<file path="config.mk">
export PLATFORM = asap7
export DESIGN_NAME = param_exec_unit
export DESIGN_NICKNAME = d
export VERILOG_FILES = /design/src/rtl/param_exec_pkg.sv /design/src/rtl/param_alu.sv /design/src/rtl/param_exec_unit.sv
export SDC_FILE = /design/constraint.sdc
export NUM_CORES = 1
export LEC_CHECK = 0
export ABC_AREA = 1
export BUFFER_PORTS_ARGS = -buffer_cell BUFx2_ASAP7_75t_R
export CORE_MARGIN = 1
export CORE_UTILIZATION = 25
export CORNER = BC
export DETAILED_ROUTE_END_ITERATION = 7
export HOLD_SLACK_MARGIN = 3.0
export SYNTH_ARGS = -nofsm -noshare
export SYNTH_HDL_FRONTEND = slang
export SYNTH_HIERARCHICAL = 1
export SYNTH_MINIMUM_KEEP_SIZE = 0
export SYNTH_SLANG_ARGS = --single-unit
</file>
<file path="constraint.sdc">
# times in ps, capacitances in fF
create_clock -name clock -period 380 [get_ports clock]
set_input_delay 19 -clock clock [delete_from_list [all_inputs] [get_ports clock]]
set_output_delay 19 -clock clock [all_outputs]
set_load 5 [all_outputs]
</file>
<file path="src/rtl/param_exec_pkg.sv">
// Shared encodings for the execution unit: op codes, flag bit positions, FSM states.
package param_exec_pkg;

   localparam logic [3:0] OP_ADD = 4'd0;
   localparam logic [3:0] OP_SUB = 4'd1;
   localparam logic [3:0] OP_AND = 4'd2;
   localparam logic [3:0] OP_OR  = 4'd3;
   localparam logic [3:0] OP_XOR = 4'd4;
   localparam logic [3:0] OP_SHL = 4'd5;
   localparam logic [3:0] OP_SHR = 4'd6;
   localparam logic [3:0] OP_CMP = 4'd7;
   localparam logic [3:0] OP_INC = 4'd8;
   localparam logic [3:0] OP_DEC = 4'd9;
   localparam logic [3:0] OP_ADC = 4'd10;
   localparam logic [3:0] OP_SBB = 4'd11;
   localparam logic [3:0] OP_MOV = 4'd12;

   localparam int FLG_Z = 0;
   localparam int FLG_C = 1;
   localparam int FLG_S = 2;
   localparam int FLG_V = 3;

   typedef enum logic [1:0] {
      ST_IDLE = 2'd0,
      ST_EXEC = 2'd1,
      ST_WB   = 2'd2
   } state_e;

   // Codes above MOV do nothing but still complete the handshake.
   function automatic logic op_is_nop(input logic [3:0] op);
      return op > OP_MOV;
   endfunction

   // Only shifts are allowed to touch the S flag.
   function automatic logic op_is_shift(input logic [3:0] op);
      return (op == OP_SHL) || (op == OP_SHR);
   endfunction

endpackage

</file>
<file path="src/rtl/param_alu.sv">
// Combinational ALU: one WIDTH+1 adder and one WIDTH+1 subtractor feed all
// arithmetic ops; carry/borrow come from the extra top bit.
module param_alu
   import param_exec_pkg::*;
#(
   parameter int WIDTH = 8
) (
   input  logic [WIDTH-1:0] a,
   input  logic [WIDTH-1:0] b,
   input  logic [3:0]       op,
   input  logic             cin,
   output logic [WIDTH-1:0] result,
   output logic             c,
   output logic             s,
   output logic             v,
   output logic             z,
   output logic             wr_valid
);

   localparam int MSB = WIDTH - 1;

   logic [WIDTH-1:0] b_sel;
   logic             ci;
   logic [WIDTH:0]   ci_ext;
   logic [WIDTH:0]   add_res;
   logic [WIDTH:0]   sub_res;

   // INC/DEC reuse the adder/subtractor with a constant 1; only ADC/SBB take the carry in.
   assign b_sel   = (op == OP_INC || op == OP_DEC) ? WIDTH'(1) : b;
   assign ci      = (op == OP_ADC || op == OP_SBB) ? cin : 1'b0;
   assign ci_ext  = {{WIDTH{1'b0}}, ci};
   assign add_res = {1'b0, a} + {1'b0, b_sel} + ci_ext;
   assign sub_res = {1'b0, a} - {1'b0, b_sel} - ci_ext;

   // Op select; the sign-based V terms are exact even with a carry/borrow in.
   always_comb begin
      result   = '0;
      c        = 1'b0;
      s        = 1'b0;
      v        = 1'b0;
      wr_valid = 1'b1;
      case (op)
         OP_ADD, OP_ADC, OP_INC: begin
            result = add_res[WIDTH-1:0];
            c      = add_res[WIDTH];
            v      = (a[MSB] == b_sel[MSB]) && (add_res[MSB] != a[MSB]);
         end
         OP_SUB, OP_SBB, OP_DEC, OP_CMP: begin
            result   = sub_res[WIDTH-1:0];
            c        = sub_res[WIDTH];
            v        = (a[MSB] != b_sel[MSB]) && (sub_res[MSB] != a[MSB]);
            wr_valid = (op != OP_CMP);
         end
         OP_AND: result = a & b;
         OP_OR:  result = a | b;
         OP_XOR: result = a ^ b;
         OP_SHL: begin
            result = {a[WIDTH-2:0], 1'b0};
            s      = a[MSB];
         end
         OP_SHR: begin
            result = {1'b0, a[WIDTH-1:1]};
            s      = a[0];
         end
         OP_MOV: result = a;
         default: wr_valid = 1'b0;
      endcase
   end

   assign z = (result == '0);

endmodule

</file>
<file path="src/rtl/param_exec_unit.sv">
// Register file plus 3-cycle ALU (capture, execute, writeback) with a
// start/busy/done handshake and a 4-bit flag register.
module param_exec_unit
   import param_exec_pkg::*;
#(
   parameter  int WIDTH = 8,
   parameter  int NREGS = 8,
   localparam int AW    = $clog2(NREGS)
) (
   input  logic             clock,
   input  logic             rst_n,
   input  logic             wr_en,
   input  logic [AW-1:0]    wr_addr,
   input  logic [WIDTH-1:0] wr_data,
   input  logic [AW-1:0]    rd_addr,
   output logic [WIDTH-1:0] rd_data,
   input  logic             start,
   input  logic [3:0]       op,
   input  logic [AW-1:0]    src_a,
   input  logic [AW-1:0]    src_b,
   input  logic [AW-1:0]    dst,
   output logic             busy,
   output logic             done,
   output logic [3:0]       flags
);

   logic [WIDTH-1:0] regs [NREGS];
   state_e           state;

   // Captured request
   logic [WIDTH-1:0] opa_q, opb_q;
   logic [3:0]       op_q;
   logic [AW-1:0]    dst_q;
   logic             cin_q;

   // Executed result waiting for writeback
   logic [WIDTH-1:0] res_q;
   logic             wr_q;
   logic [3:0]       nflags_q;

   logic [WIDTH-1:0] alu_res;
   logic             alu_c, alu_s, alu_v, alu_z, alu_wr;
   logic             wb_we;

   // Addresses past NREGS match no register, so they read as 0.
   function automatic logic [WIDTH-1:0] reg_at(input logic [AW-1:0] addr);
      logic [WIDTH-1:0] val;
      val = '0;
      for (int i = 0; i < NREGS; i++)
         if (addr == AW'(i)) val = regs[i];
      return val;
   endfunction

   param_alu #(.WIDTH(WIDTH)) u_alu (
      .a        (opa_q),
      .b        (opb_q),
      .op       (op_q),
      .cin      (cin_q),
      .result   (alu_res),
      .c        (alu_c),
      .s        (alu_s),
      .v        (alu_v),
      .z        (alu_z),
      .wr_valid (alu_wr)
   );

   assign busy  = (state != ST_IDLE);
   assign wb_we = (state == ST_WB) && wr_q;

   // Sequencer: capture operands in IDLE, register ALU outputs in EXEC, pulse done in WB.
   always_ff @(posedge clock or negedge rst_n) begin
      if (!rst_n) begin
         state    <= ST_IDLE;
         done     <= 1'b0;
         opa_q    <= '0;
         opb_q    <= '0;
         op_q     <= '0;
         dst_q    <= '0;
         cin_q    <= 1'b0;
         res_q    <= '0;
         wr_q     <= 1'b0;
         nflags_q <= '0;
      end else begin
         done <= 1'b0;
         case (state)
            ST_IDLE: begin
               if (start) begin
                  opa_q <= reg_at(src_a);
                  opb_q <= reg_at(src_b);
                  op_q  <= op;
                  dst_q <= dst;
                  cin_q <= flags[FLG_C];
                  state <= ST_EXEC;
               end
            end
            ST_EXEC: begin
               res_q           <= alu_res;
               wr_q            <= alu_wr;
               nflags_q[FLG_Z] <= alu_z;
               nflags_q[FLG_C] <= alu_c;
               nflags_q[FLG_V] <= alu_v;
               nflags_q[FLG_S] <= op_is_shift(op_q) ? alu_s : flags[FLG_S];
               state           <= ST_WB;
            end
            ST_WB: begin
               done  <= 1'b1;
               state <= ST_IDLE;
            end
            default: state <= ST_IDLE;
         endcase
      end
   end

   // Flags commit at writeback; NOP codes leave them untouched.
   always_ff @(posedge clock or negedge rst_n) begin
      if (!rst_n)
         flags <= '0;
      else if (state == ST_WB && !op_is_nop(op_q))
         flags <= nflags_q;
   end

   // Register file: ALU writeback has priority over the direct load port.
   always_ff @(posedge clock or negedge rst_n) begin
      if (!rst_n) begin
         for (int i = 0; i < NREGS; i++) regs[i] <= '0;
      end else begin
         for (int i = 0; i < NREGS; i++) begin
            if (wb_we && dst_q == AW'(i))
               regs[i] <= res_q;
            else if (wr_en && wr_addr == AW'(i))
               regs[i] <= wr_data;
         end
      end
   end

   // Registered read port; sees pre-edge contents on a same-edge write.
   always_ff @(posedge clock or negedge rst_n) begin
      if (!rst_n)
         rd_data <= '0;
      else
         rd_data <= reg_at(rd_addr);
   end

endmodule

</file>
<file path="asap7_excerpts/config.mk">
# Excerpt of asap7/config.mk
# A value set with ?= is a default, which the design's own settings replace.
export DONT_USE_CELLS          = *x1p*_ASAP7* *xp*_ASAP7*
export DONT_USE_CELLS          += SDF* ICG*
export PLACE_DENSITY ?= 0.60
export MIN_ROUTING_LAYER       ?= M2
export MIN_CLK_ROUTING_LAYER   ?= M4
export MAX_ROUTING_LAYER       ?= M7
</file>
<file path="asap7_excerpts/tech.lef">
# Excerpt of asap7/lef/asap7_tech_1x_201209.lef
LAYER M2
  TYPE ROUTING ;
  DIRECTION HORIZONTAL ;
  WIDTH 0.018 ;
  PITCH 0.045 0.036 ;
END M2
LAYER M3
  TYPE ROUTING ;
  DIRECTION VERTICAL ;
  PITCH 0.036 ;
  WIDTH 0.018 ;
END M3
LAYER M4
  TYPE ROUTING ;
  DIRECTION HORIZONTAL ;
  PITCH 0.048 ;
  WIDTH 0.024 ;
END M4
LAYER M5
  TYPE ROUTING ;
  DIRECTION VERTICAL ;
  PITCH 0.048 ;
  WIDTH 0.024 ;
END M5
LAYER M6
  TYPE ROUTING ;
  DIRECTION HORIZONTAL ;
  PITCH 0.064 ;
  WIDTH 0.032 ;
END M6
LAYER M7
  TYPE ROUTING ;
  DIRECTION VERTICAL ;
  PITCH 0.064 ;
  WIDTH 0.032 ;
  TYPE ROUTING ;
  DIRECTION VERTICAL ;
END M7
# Excerpt of asap7/lef/asap7sc7p5t_28_R_1x_220121a.lef
SITE asap7sc7p5t
  CLASS CORE ;
  SIZE 0.054 BY 0.270 ;
END asap7sc7p5t
</file>
<file path="asap7_excerpts/setRC.tcl">
# Excerpt of asap7/setRC.tcl
# kohm/um and fF/um, for estimates until the routed wires are extracted.
set_layer_rc -layer M2 -resistance 4.62311E-02 -capacitance 1.84542E-01
set_layer_rc -layer M3 -resistance 3.63251E-02 -capacitance 1.53955E-01
set_layer_rc -layer M4 -resistance 2.03083E-02 -capacitance 1.89434E-01
set_layer_rc -layer M5 -resistance 1.93005E-02 -capacitance 1.71593E-01
set_layer_rc -layer M6 -resistance 1.18619E-02 -capacitance 1.76146E-01
set_layer_rc -layer M7 -resistance 1.25311E-02 -capacitance 1.47030E-01
set_wire_rc -signal -resistance 3.23151E-02 -capacitance 1.73323E-01
set_wire_rc -clock -resistance 5.13971E-02 -capacitance 1.44549E-01
</file>
<file path="asap7_excerpts/cells.lib">
/* An excerpt, not the whole library; the values are those that the flow read. It holds, for a
   selection of cell families, the type with the most instances after synthesis (run 1). Some cells
   of the worst setup path after synthesis (run 1) are included. Delay tables are given for some
   arcs of that path, cut to the rows and columns near its slews and loads. Where several tables fit
   an arc's edges, the slowest sets its delay; tables that set no delay on this path are left out.
   All files have the units and conditions of the first. Everything else is left out. */
/* asap7/lib/NLDM/asap7sc7p5t_INVBUF_RVT_FF_nldm_220122.lib.gz */
library (asap7sc7p5t_INVBUF_RVT_FF_nldm_211120) {
  delay_model : table_lookup;
  capacitive_load_unit (1,ff);
  leakage_power_unit : "1pW";
  time_unit : "1ps";
  voltage_unit : "1V";
  nom_temperature : 0;
  nom_voltage : 0.77;
  operating_conditions (PVT_0P77V_0C) {
    process : 1;
    temperature : 0;
    voltage : 0.77;
  }
  lu_table_template (delay_template_7x7_x1) {
    variable_1 : input_net_transition;
    variable_2 : total_output_net_capacitance;
  }
  cell (BUFx4f_ASAP7_75t_R) {
    area : 0.11664;
    pin (Y) {
      direction : output;
      function : "A";
      timing () {
        related_pin : "A";
        timing_sense : positive_unate;
        timing_type : combinational;
        cell_rise (delay_template_7x7_x1) {
          index_1 ("10, 20, 40");
          index_2 ("2.88, 5.76, 11.52");
          values ( \
            "13.8758, 16.171, 20.2855", \
            "16.5135, 18.815, 22.9114", \
            "20.0382, 22.4149, 26.6022" \
          );
        }
      }
    }
    pin (A) {
      direction : input;
      capacitance : 1.08995;
    }
  }
  cell (INVx1_ASAP7_75t_R) {
    area : 0.04374;
    leakage_power () {
      value : 32.6162;
    }
    pin (Y) {
      direction : output;
      function : "!A";
    }
    pin (A) {
      direction : input;
      capacitance : 0.683716;
    }
  }
  cell (INVx6_ASAP7_75t_R) {
    area : 0.11664;
    pin (Y) {
      direction : output;
      function : "!A";
      timing () {
        related_pin : "A";
        timing_sense : negative_unate;
        timing_type : combinational;
        cell_fall (delay_template_7x7_x1) {
          index_1 ("40, 80");
          index_2 ("5.76, 11.52");
          values ( \
            "10.4255, 14.952", \
            "12.9599, 18.9904" \
          );
        }
      }
    }
    pin (A) {
      direction : input;
      capacitance : 3.86653;
    }
  }
}
/* asap7/lib/NLDM/asap7sc7p5t_OA_RVT_FF_nldm_211120.lib.gz */
library (asap7sc7p5t_OA_RVT_FF_nldm_211120) {
  lu_table_template (delay_template_7x7_x1) {
    variable_1 : input_net_transition;
    variable_2 : total_output_net_capacitance;
  }
  cell (OAI21x1_ASAP7_75t_R) {
    area : 0.11664;
    pin (Y) {
      direction : output;
      function : "(!A1 * !A2) + (!B)";
      timing () {
        related_pin : "A1";
        timing_sense : negative_unate;
        timing_type : combinational;
        cell_rise (delay_template_7x7_x1) {
          index_1 ("10, 20, 40");
          index_2 ("0.72, 1.44, 2.88");
          values ( \
            "9.12952, 11.0154, 14.7337", \
            "11.6419, 13.9745, 17.9575", \
            "15.0582, 18.0923, 23.2044" \
          );
        }
      }
    }
    pin (A1) {
      direction : input;
      capacitance : 1.23921;
    }
    pin (A2) {
      direction : input;
      capacitance : 1.07892;
    }
    pin (B) {
      direction : input;
      capacitance : 1.37889;
    }
  }
}
/* asap7/lib/NLDM/asap7sc7p5t_SIMPLE_RVT_FF_nldm_211120.lib.gz */
library (asap7sc7p5t_SIMPLE_RVT_FF_nldm_250407) {
  lu_table_template (delay_template_7x7) {
    variable_1 : input_net_transition;
    variable_2 : total_output_net_capacitance;
  }
  cell (FAx1_ASAP7_75t_R) {
    area : 0.20412;
    pin (CON) {
      direction : output;
      function : "(!A * !B) + (!A * !CI) + (!B * !CI)";
      timing () {
        related_pin : "B";
        timing_sense : negative_unate;
        timing_type : combinational;
        when : "(!A * CI)";
        cell_rise (delay_template_7x7) {
          index_1 ("10, 20, 40, 80");
          index_2 ("1.44, 2.88, 5.76");
          values ( \
            "20.2073, 27.7432, 42.5337", \
            "23.1567, 30.7468, 45.6211", \
            "29.095, 36.9912, 51.918", \
            "37.6216, 47.7828, 64.6741" \
          );
        }
      }
    }
    pin (SN) {
      direction : output;
      function : "(A * B * !CI) + (A * !B * CI) + (!A * B * CI) + (!A * !B * !CI)";
    }
    pin (A) {
      direction : input;
      capacitance : 2.04328;
    }
    pin (B) {
      direction : input;
      capacitance : 2.24198;
    }
    pin (CI) {
      direction : input;
      capacitance : 1.65129;
    }
  }
  cell (NAND2x1_ASAP7_75t_R) {
    area : 0.08748;
    cell_leakage_power : 73.0228;
    leakage_power () {
      value : 73.0228;
    }
    pin (Y) {
      direction : output;
      function : "(!A) + (!B)";
      timing () {
        related_pin : "B";
        timing_sense : negative_unate;
        timing_type : combinational;
        cell_fall (delay_template_7x7) {
          index_1 ("5, 10, 20");
          index_2 ("2.88, 5.76, 11.52");
          values ( \
            "9.56679, 15.401, 26.994", \
            "11.0664, 16.9149, 28.5445", \
            "13.8238, 19.9753, 31.6101" \
          );
        }
      }
    }
    pin (A) {
      direction : input;
      capacitance : 1.07898;
    }
    pin (B) {
      direction : input;
      capacitance : 1.08055;
    }
  }
  cell (NOR2x1_ASAP7_75t_R) {
    area : 0.08748;
    cell_leakage_power : 45.8729;
    leakage_power () {
      value : 45.8729;
    }
    pin (Y) {
      direction : output;
      function : "(!A * !B)";
    }
    pin (A) {
      direction : input;
      capacitance : 1.08944;
    }
    pin (B) {
      direction : input;
      capacitance : 1.10419;
    }
  }
  cell (NOR3x1_ASAP7_75t_R) {
    area : 0.16038;
    pin (Y) {
      direction : output;
      function : "(!A * !B * !C)";
      timing () {
        related_pin : "A";
        timing_sense : negative_unate;
        timing_type : combinational;
        cell_fall (delay_template_7x7) {
          index_1 ("5, 10, 20");
          index_2 ("0.72, 1.44, 2.88");
          values ( \
            "6.64539, 8.54189, 12.102", \
            "8.08031, 9.97993, 13.5747", \
            "9.96783, 12.4951, 16.6124" \
          );
        }
      }
    }
    pin (A) {
      direction : input;
      capacitance : 1.43523;
    }
    pin (B) {
      direction : input;
      capacitance : 1.39649;
    }
    pin (C) {
      direction : input;
      capacitance : 1.3572;
    }
  }
}
/* asap7/lib/NLDM/asap7sc7p5t_SEQ_RVT_FF_nldm_220123.lib */
library (asap7sc7p5t_SEQ_RVT_FF_nldm_220123) {
  lu_table_template (delay_template_7x7) {
    variable_1 : input_net_transition;
    variable_2 : total_output_net_capacitance;
  }
  cell (DFFASRHQNx1_ASAP7_75t_R) {
    area : 0.37908;
    pin (QN) {
      direction : output;
      function : "IQN";
      timing () {
        related_pin : "CLK";
        timing_sense : non_unate;
        timing_type : rising_edge;
        cell_fall (delay_template_7x7) {
          index_1 ("5, 10, 20");
          index_2 ("1.44, 2.88");
          values ( \
            "40.4407, 46.7566", \
            "41.9779, 48.2945", \
            "44.7739, 51.0991" \
          );
        }
      }
    }
    pin (CLK) {
      direction : input;
      capacitance : 0.503152;
    }
    pin (D) {
      direction : input;
      capacitance : 0.623429;
    }
    pin (RESETN) {
      direction : input;
      capacitance : 0.802909;
    }
    pin (SETN) {
      direction : input;
      capacitance : 1.16446;
    }
    ff (IQN,IQNN) {
      clear : "!SETN";
      clocked_on : "CLK";
      next_state : "!D";
      preset : "!RESETN";
    }
  }
}
</file>
Cells and area after synthesis (run 1), for the excerpt's cell types:

Cells by type
* NOR2x1: count 235, area 20.558 sq um
* NAND2x1: count 190, area 16.621 sq um
* INVx1: count 149, area 6.517 sq um
* DFFASRHQNx1: count 116, area 43.973 sq um
* OAI21x1: count 79, area 9.215 sq um
* NOR3x1: count 20, area 3.208 sq um
* BUFx4f: count 8, area 0.933 sq um
* FAx1: count 1, area 0.204 sq um
* INVx6: count 1, area 0.117 sq um
* types not in the excerpt (36): count 582, area 73.964 sq um
* total: count 1381, area 175.310 sq um

Slew, load and delay along the worst setup path after synthesis (run 1):

Ideal clock, no wire load.

* path kind: register -> register
* clock arrival at the launching flip-flop: 0.0 ps

Arc by arc
* DFFASRHQNx1: arc CLK -> QN, edges rise -> fall, slew at the input 0.0 ps, output load 1.77 fF, cell delay 40.4 ps, output arrival 40.4 ps
* INVx1: arc A -> Y, edges fall -> rise, slew at the input 20.9 ps, output load 8.92 fF, cell delay 32.2 ps, output arrival 72.6 ps
* INVx6: arc A -> Y, edges rise -> fall, slew at the input 55.3 ps, output load 7.48 fF, cell delay 12.9 ps, output arrival 85.5 ps
* NAND3x2: arc A -> Y, edges fall -> rise, slew at the input 17.0 ps, output load 4.40 fF, cell delay 15.5 ps, output arrival 101.0 ps
* BUFx4f: arc A -> Y, edges rise -> rise, slew at the input 23.7 ps, output load 10.64 fF, cell delay 23.0 ps, output arrival 124.0 ps
* NAND2x1: arc B -> Y, edges rise -> fall, slew at the input 19.3 ps, output load 3.90 fF, cell delay 15.8 ps, output arrival 139.8 ps
* FAx1: arc B -> CON, edges fall -> rise, slew at the input 23.1 ps, output load 2.78 fF, cell delay 31.2 ps, output arrival 171.0 ps
* FAx1: arc CON -> SN, edges rise -> fall, slew at the input 47.7 ps, output load 1.22 fF, cell delay 17.5 ps, output arrival 188.5 ps
* OAI21x1: arc A1 -> Y, edges fall -> rise, slew at the input 27.9 ps, output load 1.44 fF, cell delay 15.6 ps, output arrival 204.1 ps
* NOR3x1: arc A -> Y, edges rise -> fall, slew at the input 19.0 ps, output load 1.05 fF, cell delay 10.9 ps, output arrival 215.0 ps
* NAND2x1: arc A -> Y, edges fall -> rise, slew at the input 15.2 ps, output load 1.72 fF, cell delay 13.9 ps, output arrival 228.8 ps
* NOR2x1: arc B -> Y, edges rise -> fall, slew at the input 16.9 ps, output load 1.05 fF, cell delay 9.4 ps, output arrival 238.2 ps
* NAND2x1: arc A -> Y, edges fall -> rise, slew at the input 11.8 ps, output load 1.10 fF, cell delay 11.0 ps, output arrival 249.2 ps
* NOR2x1: arc B -> Y, edges rise -> fall, slew at the input 12.8 ps, output load 1.05 fF, cell delay 8.5 ps, output arrival 257.8 ps
* NAND2x1: arc A -> Y, edges fall -> rise, slew at the input 12.7 ps, output load 2.52 fF, cell delay 15.3 ps, output arrival 273.1 ps
* NOR3x2: arc C -> Y, edges rise -> fall, slew at the input 20.9 ps, output load 0.61 fF, cell delay 13.0 ps, output arrival 286.1 ps
* AO21x1: arc A1 -> Y, edges fall -> fall, slew at the input 13.1 ps, output load 0.62 fF, cell delay 16.3 ps, output arrival 302.4 ps

* data arrival time: 302.4 ps
* data required time: 374.6 ps
* slack: 72.1 ps

==> metrics.md, run 1 <==
| Metric | Value |
|---|---|
| Status | finished, final reports clean |
| Synth Register Bits | 116 |
| Final setup viols | 0 |
| Vias per inst | 7.00 |
| Mapped cell area | 175 um^2 |
| Tcrit/Tclk final | 86.9% |
| CP max FO | 7 |
| # rows | 97 |
| Mapped Cells | 1,381 |
| Post-CTS Setup Bufs | 0 |
| Vias in the first global route | 11,062 |
| Maximum vdd drop | 0.00522 V |
| Final net count | 1,545 |
| Post-route cell area | 192 um^2 |
| Gpl congestion | 0.636 |
| Cts bufs inserted | 17 |
| Critical Path AT | 374 ps |
| Die Height | 28.5 um |
| Max cap viols | 0 |
| Mean Syn Cell Area | 0.127 um^2 |
| Layout area overhead | 9.73% |
| Fin Hold WS | 2.52 ps |
| Number of detailed-route iterations in the first pass | 4 |
| Synth Flop Type | DFFASRHQNx1 |
| Fin. max-slew vios | 0 |
| GRT Util Overall | 6.75% |
| Grt total ovfl | 0 |
| Largest net degree at the start of global routing | 44 |
| H-tree Lvls | 4 |
| Setup slack at placement | 56.4 ps |
| Initial DRC count | 284 |
| Inserted Diodes | 0 |
| CP Class | reg -> reg |
| Fraction of layout cells with a size suffix above 1 | 15.8% |
| Final core occ | 27.8% |
| Worst-Margin Slew | 208 ps |
| HP Class | in -> async |
| Final Hold Violating Endpoints | 0 |
| Area after DPL | 183 um^2 |
| Data required, critical path | 424 ps |
| Minimum clock period | 330 ps |
| Unique masters post-synth | 45 |
| Clock buffer depth | 2 |
| Power consumption | 3.31 mW |
| Final ANT Viol Nets | 0 |
| Placed insts | 1,707 |
| Clk root buf | BUFx8 |
| Total die area | 811 um^2 |
| Global-route wire length before repair | 6680 um |
| Final HPWL DP | 3460 um |
| CTS tree | done |
| IO Pins | 45 |
| Die width | 28.5 um |
| RSZ-0062 raised after global routing | no |
| Clk slew on worst S/H paths | 10 ps |
| Seq/Total Area, Yosys | 25.1% |
| Ys Warns | 33 |
| Startpoint Class | register |
| Max_slew headroom | 34.9% |
| Worst-skew pair later-pin latency | 60 ps |
| Worst Skew | 5.53 ps |
| Pwr per Cell Area | 17,200 nW/um^2 |
| Fraction of registers with async set/reset | 100% |
| Setup TNS | 0 ps |
| CTS Sinks | 116 |
| CP endpoint kind | register |
| WL/cell | 2.53 um |
| DRC Markers | 0 |
| Non-filler cells, final | 1,769 |
| P_leak | 100 nW |
| Total number of vias | 12,387 |
| Initial core utilization | 25.3% |
| # port buffers | 44 |
| Core Area | 692 um^2 |
| Highest clock rate | 3.03 GHz |
| Routed WL | 4480 um |
| Final WS setup | 49.9 ps |
sequential cells by signal, indices dropped and copies added, names as in the netlist, 2 cells and up:
register / flops
state: 2
regs: 64
nflags_q: 4
op_q: 4
rd_data: 8
opa_q: 8
dst_q: 3
res_q: 8
flags: 4
opb_q: 8
repair_timing:
action	in CTS	in global routing
hold endpoints to repair	51	0
hold buffers	30	0
resized for setup	0	0
worst max-delay path, cell delays in order, from the launching register on:
cell and delay [ps]:
DFFASRHQNx1 44, INVx1 33, NOR2x2 26, AOI21x1 23
INVx1 12, OAI21x1 17, FAx1 27, NAND2x1 20
AOI21x1 12, OAI21x1 15, INVx1 10, OAI21x1 10
AOI21x1 9, NOR2x1 15, NAND2x1 13, NOR3x2 10
AO21x1 14
worst paths after layout:
check                                              from                      end  slack [ps]  cells past startpoint
max in group asynchronous                         rst_n           done$_DFF_PN0_         305                      4
worst min-delay path                              rst_n     regs[15]$_DFFE_PN0P_           3                      4
min in group clock                           rd_addr[0]     rd_data[7]$_DFF_PN0_           9                      6
worst max-delay path                op_q[2]$_DFFE_PN0P_  nflags_q[0]$_DFFE_PN0P_          50                     16
worst max register to register      op_q[2]$_DFFE_PN0P_  nflags_q[0]$_DFFE_PN0P_          50                     16
worst min register to register  nflags_q[2]$_DFFE_PN0P_  nflags_q[2]$_DFFE_PN0P_          39                      1
report_power, final:
group	switching [mW]	internal, mW	total [mW]
registers	0.204	0.638	0.842
clock network	0.264	0.485	0.749
logic	1.13	0.590	1.72
total	1.60	1.71	3.31
kinds of logic after synthesis:
group | share of synthesized area (%)
AOI/OAI and AO/OA | 19.6
xor gates and xnor gates | 0.923
adders and majority gates | 0.266
buffers and inverters | 9.06
DFF | 25.1
other | 0.0250
and+or+nand+nor | 45.0
final cells by class:
class                   instances  area [um^2]
clock buffers                  21         6.18
clock inverters                11         1.27
fillers                      3078          499
inverters                     158         7.16
multi-input cells            1021          115
flip-flops and latches        116         44.0
well taps                     243         7.09
tie cells                     116         5.07
repair buffers                 83         6.20
cell usage in the layout, fill, tap and decap left out, drive strengths merged, types with 6 or more instances in the layout:
| cell | Yosys | routed |
|---|---|---|
| AND2 | 29 | 29 |
| AND3 | 22 | 22 |
| AO21 | 37 | 37 |
| AO22 | 20 | 20 |
| AOI21 | 118 | 118 |
| AOI211 | 17 | 17 |
| BUF | 85 | 104 |
| DFFASRHQN | 116 | 116 |
| INV | 158 | 168 |
| NAND2 | 209 | 209 |
| NAND3 | 153 | 153 |
| NOR2 | 272 | 272 |
| NOR3 | 21 | 21 |
| OA21 | 11 | 11 |
| OAI21 | 79 | 79 |
| TIEHI | 1 | 116 |
| XOR2 | 6 | 6 |
layer usage:
layer  part of all wire (%)  up-vias  GRT usage [%]  routed length (um)
M3                       49      668           13.5                2210
M5                      1.8        2           1.30                  81
M1                        -     4603              -                   -
M7                     0.11        -         0.0694                   5
M4                      7.9       70           1.31                 353
M6                        0        2              0                   0
M2                       41     7042           16.6                1830
cell usage after synthesis, types with 3 or more instances:
cell / n / share of area [%]
BUFx2: 47 / 2.0
NOR2x2: 37 / 3.1
AO21x1: 37 / 1.8
OAI22x1: 3 / 0.25
INVx1: 149 / 3.7
BUFx6f: 8 / 0.67
BUFx4f: 8 / 0.53
AND2x2: 29 / 1.4
BUFx3: 13 / 0.65
OR3x1: 3 / 0.15
OAI21x1: 79 / 5.3
AOI211x1: 17 / 1.7
XNOR2x2: 3 / 0.27
AO32x1: 3 / 0.20
OA21x2: 11 / 0.64
NAND3x1: 152 / 14
NOR2x1: 235 / 12
AOI21x1: 118 / 7.9
INVx2: 5 / 0.17
NAND2x1: 190 / 9.5
AO22x1: 20 / 1.5
DFFASRHQNx1: 116 / 25
AND3x1: 21 / 1.0
OR2x2: 4 / 0.20
XOR2x2: 6 / 0.55
NAND2x2: 19 / 1.6
BUFx12f: 7 / 1.0
NOR3x1: 20 / 1.8
Power figures use the tool's default switching activity.
==> run 2, diff against run 1 <==
- ABC_AREA: 1 -> default
==> run 2 against run 1 <==
- combinational power fell by 6%
- count of clock-buffer cells in the layout fell by 2
- non-clock buffer count rose by 19
- wire length fell by 11%
- flip-flop and latch count did not move
- clock skew rose by 2.0 ps
- via count fell by 7.9%
- final cell count fell by 22%
- first-iteration DRC count rose by 29%
- critical path type unchanged
- critical endpoint unchanged
- largest cell class unchanged
==> metrics.md, run 2 <==
| Metric | Value |
|---|---|
| Status | finished, final reports clean |
| Mean Syn Cell Area | 0.129 um^2 |
| Grt M3 use | 15.2% |
| Clock buffer depth | 2 |
| Vias in the first global route | 9,926 |
| Largest net degree at the start of global routing | 44 |
| Total die area | 642 um^2 |
| Core Area | 540 um^2 |
| Seq/Total Area, Yosys | 32.3% |
| GRT Util Overall | 7.37% |
| Worst-Margin Slew | 163 ps |
| Ys Warns | 33 |
| Gpl congestion | 0.587 |
| Clk slew on worst S/H paths | 10 ps |
| DRC Markers | 0 |
| Final HPWL DP | 2960 um |
| Unique masters post-synth | 44 |
| Die width | 25.3 um |
| Tcrit/Tclk final | 98.2% |
| IO Pins | 45 |
| Setup slack at placement | 8.51 ps |
| Routed WL | 3980 um |
| Compound-cell area share of the yosys netlist | 33.0% |
| Adder-Cell Fraction of Synth Area | 1.02% |
| Final net count | 1,228 |
| Max cap viols | 0 |
| Mapped Cells | 1,053 |
| GR Layer Usage M4 | 1.40% |
| WL/cell | 2.89 um |
| Data required, critical path | 425 ps |
| # rows | 86 |
| Final setup viols | 0 |
| Global-route wire length before repair | 5820 um |
| Top cells by area, synth | DFFASRHQNx1 (32%), OA211x2 (8.4%), NAND2x1 (6.6%) |
| H-tree Lvls | 4 |
| CP Class | reg -> reg |
| Biggest area consumer among synthesized cells | DFFASRHQNx1 |
| Count leader, synth | DFFASRHQNx1 |
| Multi-input logic area | 80.5 um^2 |
| Largest register FFs | 64 |
| Area share of xor/xnor cells in the synthesized design | 3.10% |
| Fillers | 2,438 |
| Final core occ | 28.5% |
| HP Class | in -> reg |
| Main combinational cell family by area after synthesis | compound AO/OA/AOI/OAI gates |
| Mapped cell area | 136 um^2 |
| Final WS setup | 6.96 ps |
| Grt total ovfl | 0 |
| Inserted Diodes | 0 |
| Sequential cell area | 44.0 um^2 |
| Initial core utilization | 25.2% |
| Cts bufs inserted | 17 |
| Number of detailed-route iterations in the first pass | 4 |
| GR peak layer | M2 |
| Most frequent cells in the layout | DFFASRHQNx1 (116), TIEHIx1 (116), NAND2x1 (102), OA211x2 (98), INVx1 (82) |
| # port buffers | 44 |
| Fin. max-slew vios | 0 |
| Die Height | 25.3 um |
| Total number of vias | 11,413 |
| CP max FO | 3 |
| Fraction of registers with async set/reset | 100% |
| Fraction of layout cells with a size suffix above 1 | 35.1% |
| Most flop-heavy register | regs |
| Initial DRC count | 365 |
| Setup TNS | 0 ps |
| CP endpoint kind | register |
| Clk root buf | BUFx8 |
| P_leak | 81.6 nW |
| Worst-skew pair later-pin latency | 62 ps |
| Pwr per Cell Area | 21,700 nW/um^2 |
| Critical Path AT | 418 ps |
| Synth Flop Type | DFFASRHQNx1 |
| Final Hold Violating Endpoints | 0 |
| Maximum vdd drop | 0.00514 V |
| Fin Hold WS | 4.90 ps |
| Max_slew headroom | 49.0% |
| Synth Register Bits | 116 |
| M2 Track Usage GR | 17.2% |
| Layout area overhead | 13.1% |
| Simple-gate area share of the yosys netlist | 22.1% |
| Vias per inst | 8.27 |
| Power consumption | 3.34 mW |
| Minimum clock period | 373 ps |
| CTS Sinks | 116 |
| Startpoint Class | register |
| Top-area cell type share of the netlist area | 32.3% |
| Final ANT Viol Nets | 0 |
| CTS tree | done |
| Highest clock rate | 2.68 GHz |
| Worst Skew | 7.52 ps |
| Post-synth top cells | DFFASRHQNx1 (116), NAND2x1 (102), OA211x2 (98), INVx1 (85), AO21x1 (76) |
-- run 2: changes by cell type in the layout (fill, tap and decap cells not counted), moves of 46 or more --
cell	before	now
NAND3x1	152	0
OR3x1	3	58
OA211x2	1	98
OAI21x1	79	11
AOI21x1	118	72
NOR2x1	235	21
INVx1	149	82
NAND2x1	190	102
-- run 2: worst paths after layout --
kind,depth (start not counted),slack [ps],from,to
max in group asynchronous,5,290,rst_n,regs[44]$_DFFE_PN0P_
min in group asynchronous,4,15,rst_n,regs[5]$_DFFE_PN0P_
min,4,5,wr_data[5],regs[29]$_DFFE_PN0P_
max,15,7,opa_q[0]$_DFFE_PN0P_,nflags_q[0]$_DFFE_PN0P_
min reg2reg,1,39,opb_q[1]$_DFFE_PN0P_,opb_q[1]$_DFFE_PN0P_
max reg2reg,15,7,opa_q[0]$_DFFE_PN0P_,nflags_q[0]$_DFFE_PN0P_
-- run 2: logic make-up (layout without fill, tap and decap cells) --
logic type / Yosys count / after routing
AO/OA/AOI/OAI: 381 / 381
AND/OR/NAND/NOR: 335 / 335
buffers and inverters: 184 / 224
flip-flops: 116 / 116
XOR/XNOR: 26 / 26
adder cells (fa/ha/maj): 10 / 10
other: 1 / 116
-- run 2: cell type report --
cell class              instances  area share, %
multi-input cells             752           52.3
tie cells                     116           3.30
flip-flops and latches        116           28.6
well taps                     172           3.26
clock inverters                12           1.01
clock buffers                  19           3.71
inverters                      91           2.71
repair buffers                102           5.13
-- run 2: metrics by stage --
stage	area, um^2	instances
2_1_floorplan	141	1168
3_3_place_gp	144	1312
3_5_place_dp	144	1312
4_1_cts	153	1371
5_1_grt	154	1380
6_report	154	1380
-- run 2: report_power, final --
part / internal, mW / switching [mW] / total [mW]
logic: 0.851 / 0.768 / 1.62
registers: 0.696 / 0.305 / 1.00
clock network: 0.453 / 0.265 / 0.718
total: 2.00 / 1.34 / 3.34
-- run 2: timing repair --
| action | 4_1_cts | 5_1_grt |
|---|---|---|
| gates resized for setup | 0 | 1 |
| setup endpoints to repair | 0 | 1 |
| hold buffers | 28 | 0 |
| setup buffers | 0 | 9 |
| endpoints found under the hold margin | 88 | 0 |
-- run 2: routing by layer --
metal,share of wire [%],wire length (um),up-vias
M7,0,0,-
M6,0,0,0
M5,2.8,111,0
M4,9.2,367,89
M3,50,2000,856
M2,38,1510,6507
M1,-,-,3961
-- run 2: worst max-delay path: stages, from the launching register on --
cell         delay [ps]
DFFASRHQNx1          46
INVx2                 9
INVx1                10
BUFx3                16
AO22x1               20
AOI22x1              17
FAx1                 27
MAJx2                32
OA211x2              28
OA21x2               19
AO32x1               28
XNOR2x1              19
AO221x1              26
OR5x1                35
AOI211x1             12
AO21x1               15
==> run 3, diff against run 2 <==
- CELL_PAD_IN_SITES_DETAIL_PLACEMENT: default -> 1
- CELL_PAD_IN_SITES_GLOBAL_PLACEMENT: default -> 1
- PLACE_DENSITY_LB_ADDON: default -> 0.1
==> run 3 against run 2 <==
- highest routed layer unchanged
- critical path depth unchanged
- total power increased by 1.9%
- global-route usage increased by 1.8 points
- register-to-register slack got worse by 4 ps
- largest cell class unchanged
- final cell count about the same
- utilization unchanged
- largest power group unchanged
==> metrics.md, run 3 (synthesis results as in run 2) <==
| Metric | Value |
|---|---|
| DRC Markers | 0 |
| Inserted Diodes | 0 |
| M3 routed WL | 2350 um |
| Die width | 25.3 um |
| Most frequent cells in the layout | DFFASRHQNx1 (116), TIEHIx1 (116), NAND2x1 (102), OA211x2 (98), INVx1 (81) |
| Initial DRC count | 355 |
| Most flop-heavy register | regs |
| Total number of vias | 11,171 |
| P_leak | 82.0 nW |
| Max_slew headroom | 37.6% |
| Setup TNS | 0 ps |
| Pwr per Cell Area | 22,100 nW/um^2 |
| RSZ-0062 raised after global routing | yes |
| Max cap viols | 0 |
| Worst-path cell chain | INVx2 > INVx2 > AO21x1 > AO22x1 > AOI22x1 > FAx1 > MAJx2 > OA211x2 > OA21x2 > AO32x1 > XNOR2x1 > AO221x1 > OR5x1 > AOI211x1 > AO21x1 |
| Final Hold Violating Endpoints | 0 |
| Total die area | 642 um^2 |
| Clock buffer depth | 2 |
| Clk slew on worst S/H paths | 10 ps |
| Final setup viols | 0 |
| Layout area overhead | 13.1% |
| Vias in the first global route | 9,795 |
| CP Class | reg -> reg |
| Routed WL | 4900 um |
| Fin. max-slew vios | 0 |
| Global-route wire length before repair | 6840 um |
| GRT Util Overall | 9.16% |
| CP max FO | 3 |
| Area after DPL | 144 um^2 |
| Minimum clock period | 377 ps |
| # port buffers | 44 |
| Initial core utilization | 25.2% |
| CTS Sinks | 116 |
| Setup slack at placement | 5.87 ps |
| Final net count | 1,229 |
| Grt total ovfl | 0 |
| # rows | 86 |
| Highest cell delay on the worst timing path | 45 ps |
| Power consumption | 3.40 mW |
| Fraction of layout cells with a size suffix above 1 | 35.2% |
| Number of detailed-route iterations in the first pass | 4 |
| CP endpoint kind | register |
| Tcrit/Tclk final | 99.3% |
| Core Area | 540 um^2 |
| Worst Path Buf+Inv | 2 |
| Highest clock rate | 2.65 GHz |
| Startpoint Class | register |
| CTS tree | done |
| Worst-skew pair later-pin latency | 64 ps |
| Worst Skew | 8.98 ps |
| Cts bufs inserted | 17 |
| Post-route M2 wirelength | 2250 um |
| HP Class | in -> async |
| Largest net degree at the start of global routing | 62 |
| Status | finished, final reports clean |
| Data required, critical path | 424 ps |
| Final HPWL DP | 3590 um |
| Final ANT Viol Nets | 0 |
| H-tree Lvls | 4 |
| Gpl congestion | 0.574 |
| Die Height | 25.3 um |
| Highest metal used | M5 |
| Maximum vdd drop | 0.00449 V |
| Final WS setup | 2.65 ps |
| Fillers | 2,925 |
| Placed insts | 1,314 |
| Routed wl M4 | 246 um |
| Post-route cell area | 154 um^2 |
| Vias per inst | 8.09 |
| Critical Path AT | 421 ps |
| Clk root buf | BUFx8 |
| Non-filler cells, final | 1,381 |
| Slowest CP cell | DFFASRHQNx1 |
| Largest delay contributor family on the critical path | compound AO/OA/AOI/OAI gates |
| Worst-Margin Slew | 200 ps |
| Largest register FFs | 64 |
| WL/cell | 3.54 um |
| IO Pins | 45 |
run 3: worst min-delay path, delay by kind of cell:
family                 cells  cell delay [ps]
buffers and inverters      3               65
run 3: power by group:
part / switching [mW] / internal (mW)
clock network: 0.243 / 0.505
registers: 0.323 / 0.697
logic: 0.793 / 0.841
total: 1.36 / 2.04
run 3: routing by layer:
metal | vias to the layer above | track usage, %
M7 | - | 0
M4 | 62 | 2.23
M1 | 3964 | -
M2 | 6670 | 23.3
M6 | 0 | 0
M5 | 0 | 1.19
M3 | 475 | 17.8
run 3: path summary, 6_finish.rpt:
path | end | depth (start not counted) | slack [ps] | from
max | nflags_q[0]$_DFFE_PN0P_ | 15 | 3 | opa_q[0]$_DFFE_PN0P_
min | regs[59]$_DFFE_PN0P_ | 3 | 3 | rst_n
max reg2reg | nflags_q[0]$_DFFE_PN0P_ | 15 | 3 | opa_q[0]$_DFFE_PN0P_
min reg2reg | opa_q[3]$_DFFE_PN0P_ | 1 | 39 | opa_q[3]$_DFFE_PN0P_
max in group asynchronous | regs[5]$_DFFE_PN0P_ | 4 | 263 | rst_n
min in group clock | regs[26]$_DFFE_PN0P_ | 4 | 4 | wr_data[2]
run 3: what timing repair did:
action / CTS / global route
resized for setup: 0 / 2
hold endpoints to repair: 62 / 1
hold buffers: 30 / 1
setup buffers: 0 / 5
setup endpoints to repair: 0 / 1
run 3: layout make-up:
type	instances	area (um^2)	share of cell area (%)
tie	116	5.07	3.30
multi-input combinational	752	80.5	52.3
inverter	91	4.18	2.72
clock buffer	25	6.68	4.34
tap	172	5.02	3.26
timing repair buffer	103	7.99	5.19
sequential	116	44.0	28.6
clock inverter	6	0.481	0.313
run 3: per-stage QoR:
stage	utilization (%)	hold WS, ps
finish	28.5	2.95
global route	28.5	3.16
CTS	28.4	3.13
detailed placement	26.6	38.6
global placement	26.6	38.3
floorplan	-	2.10
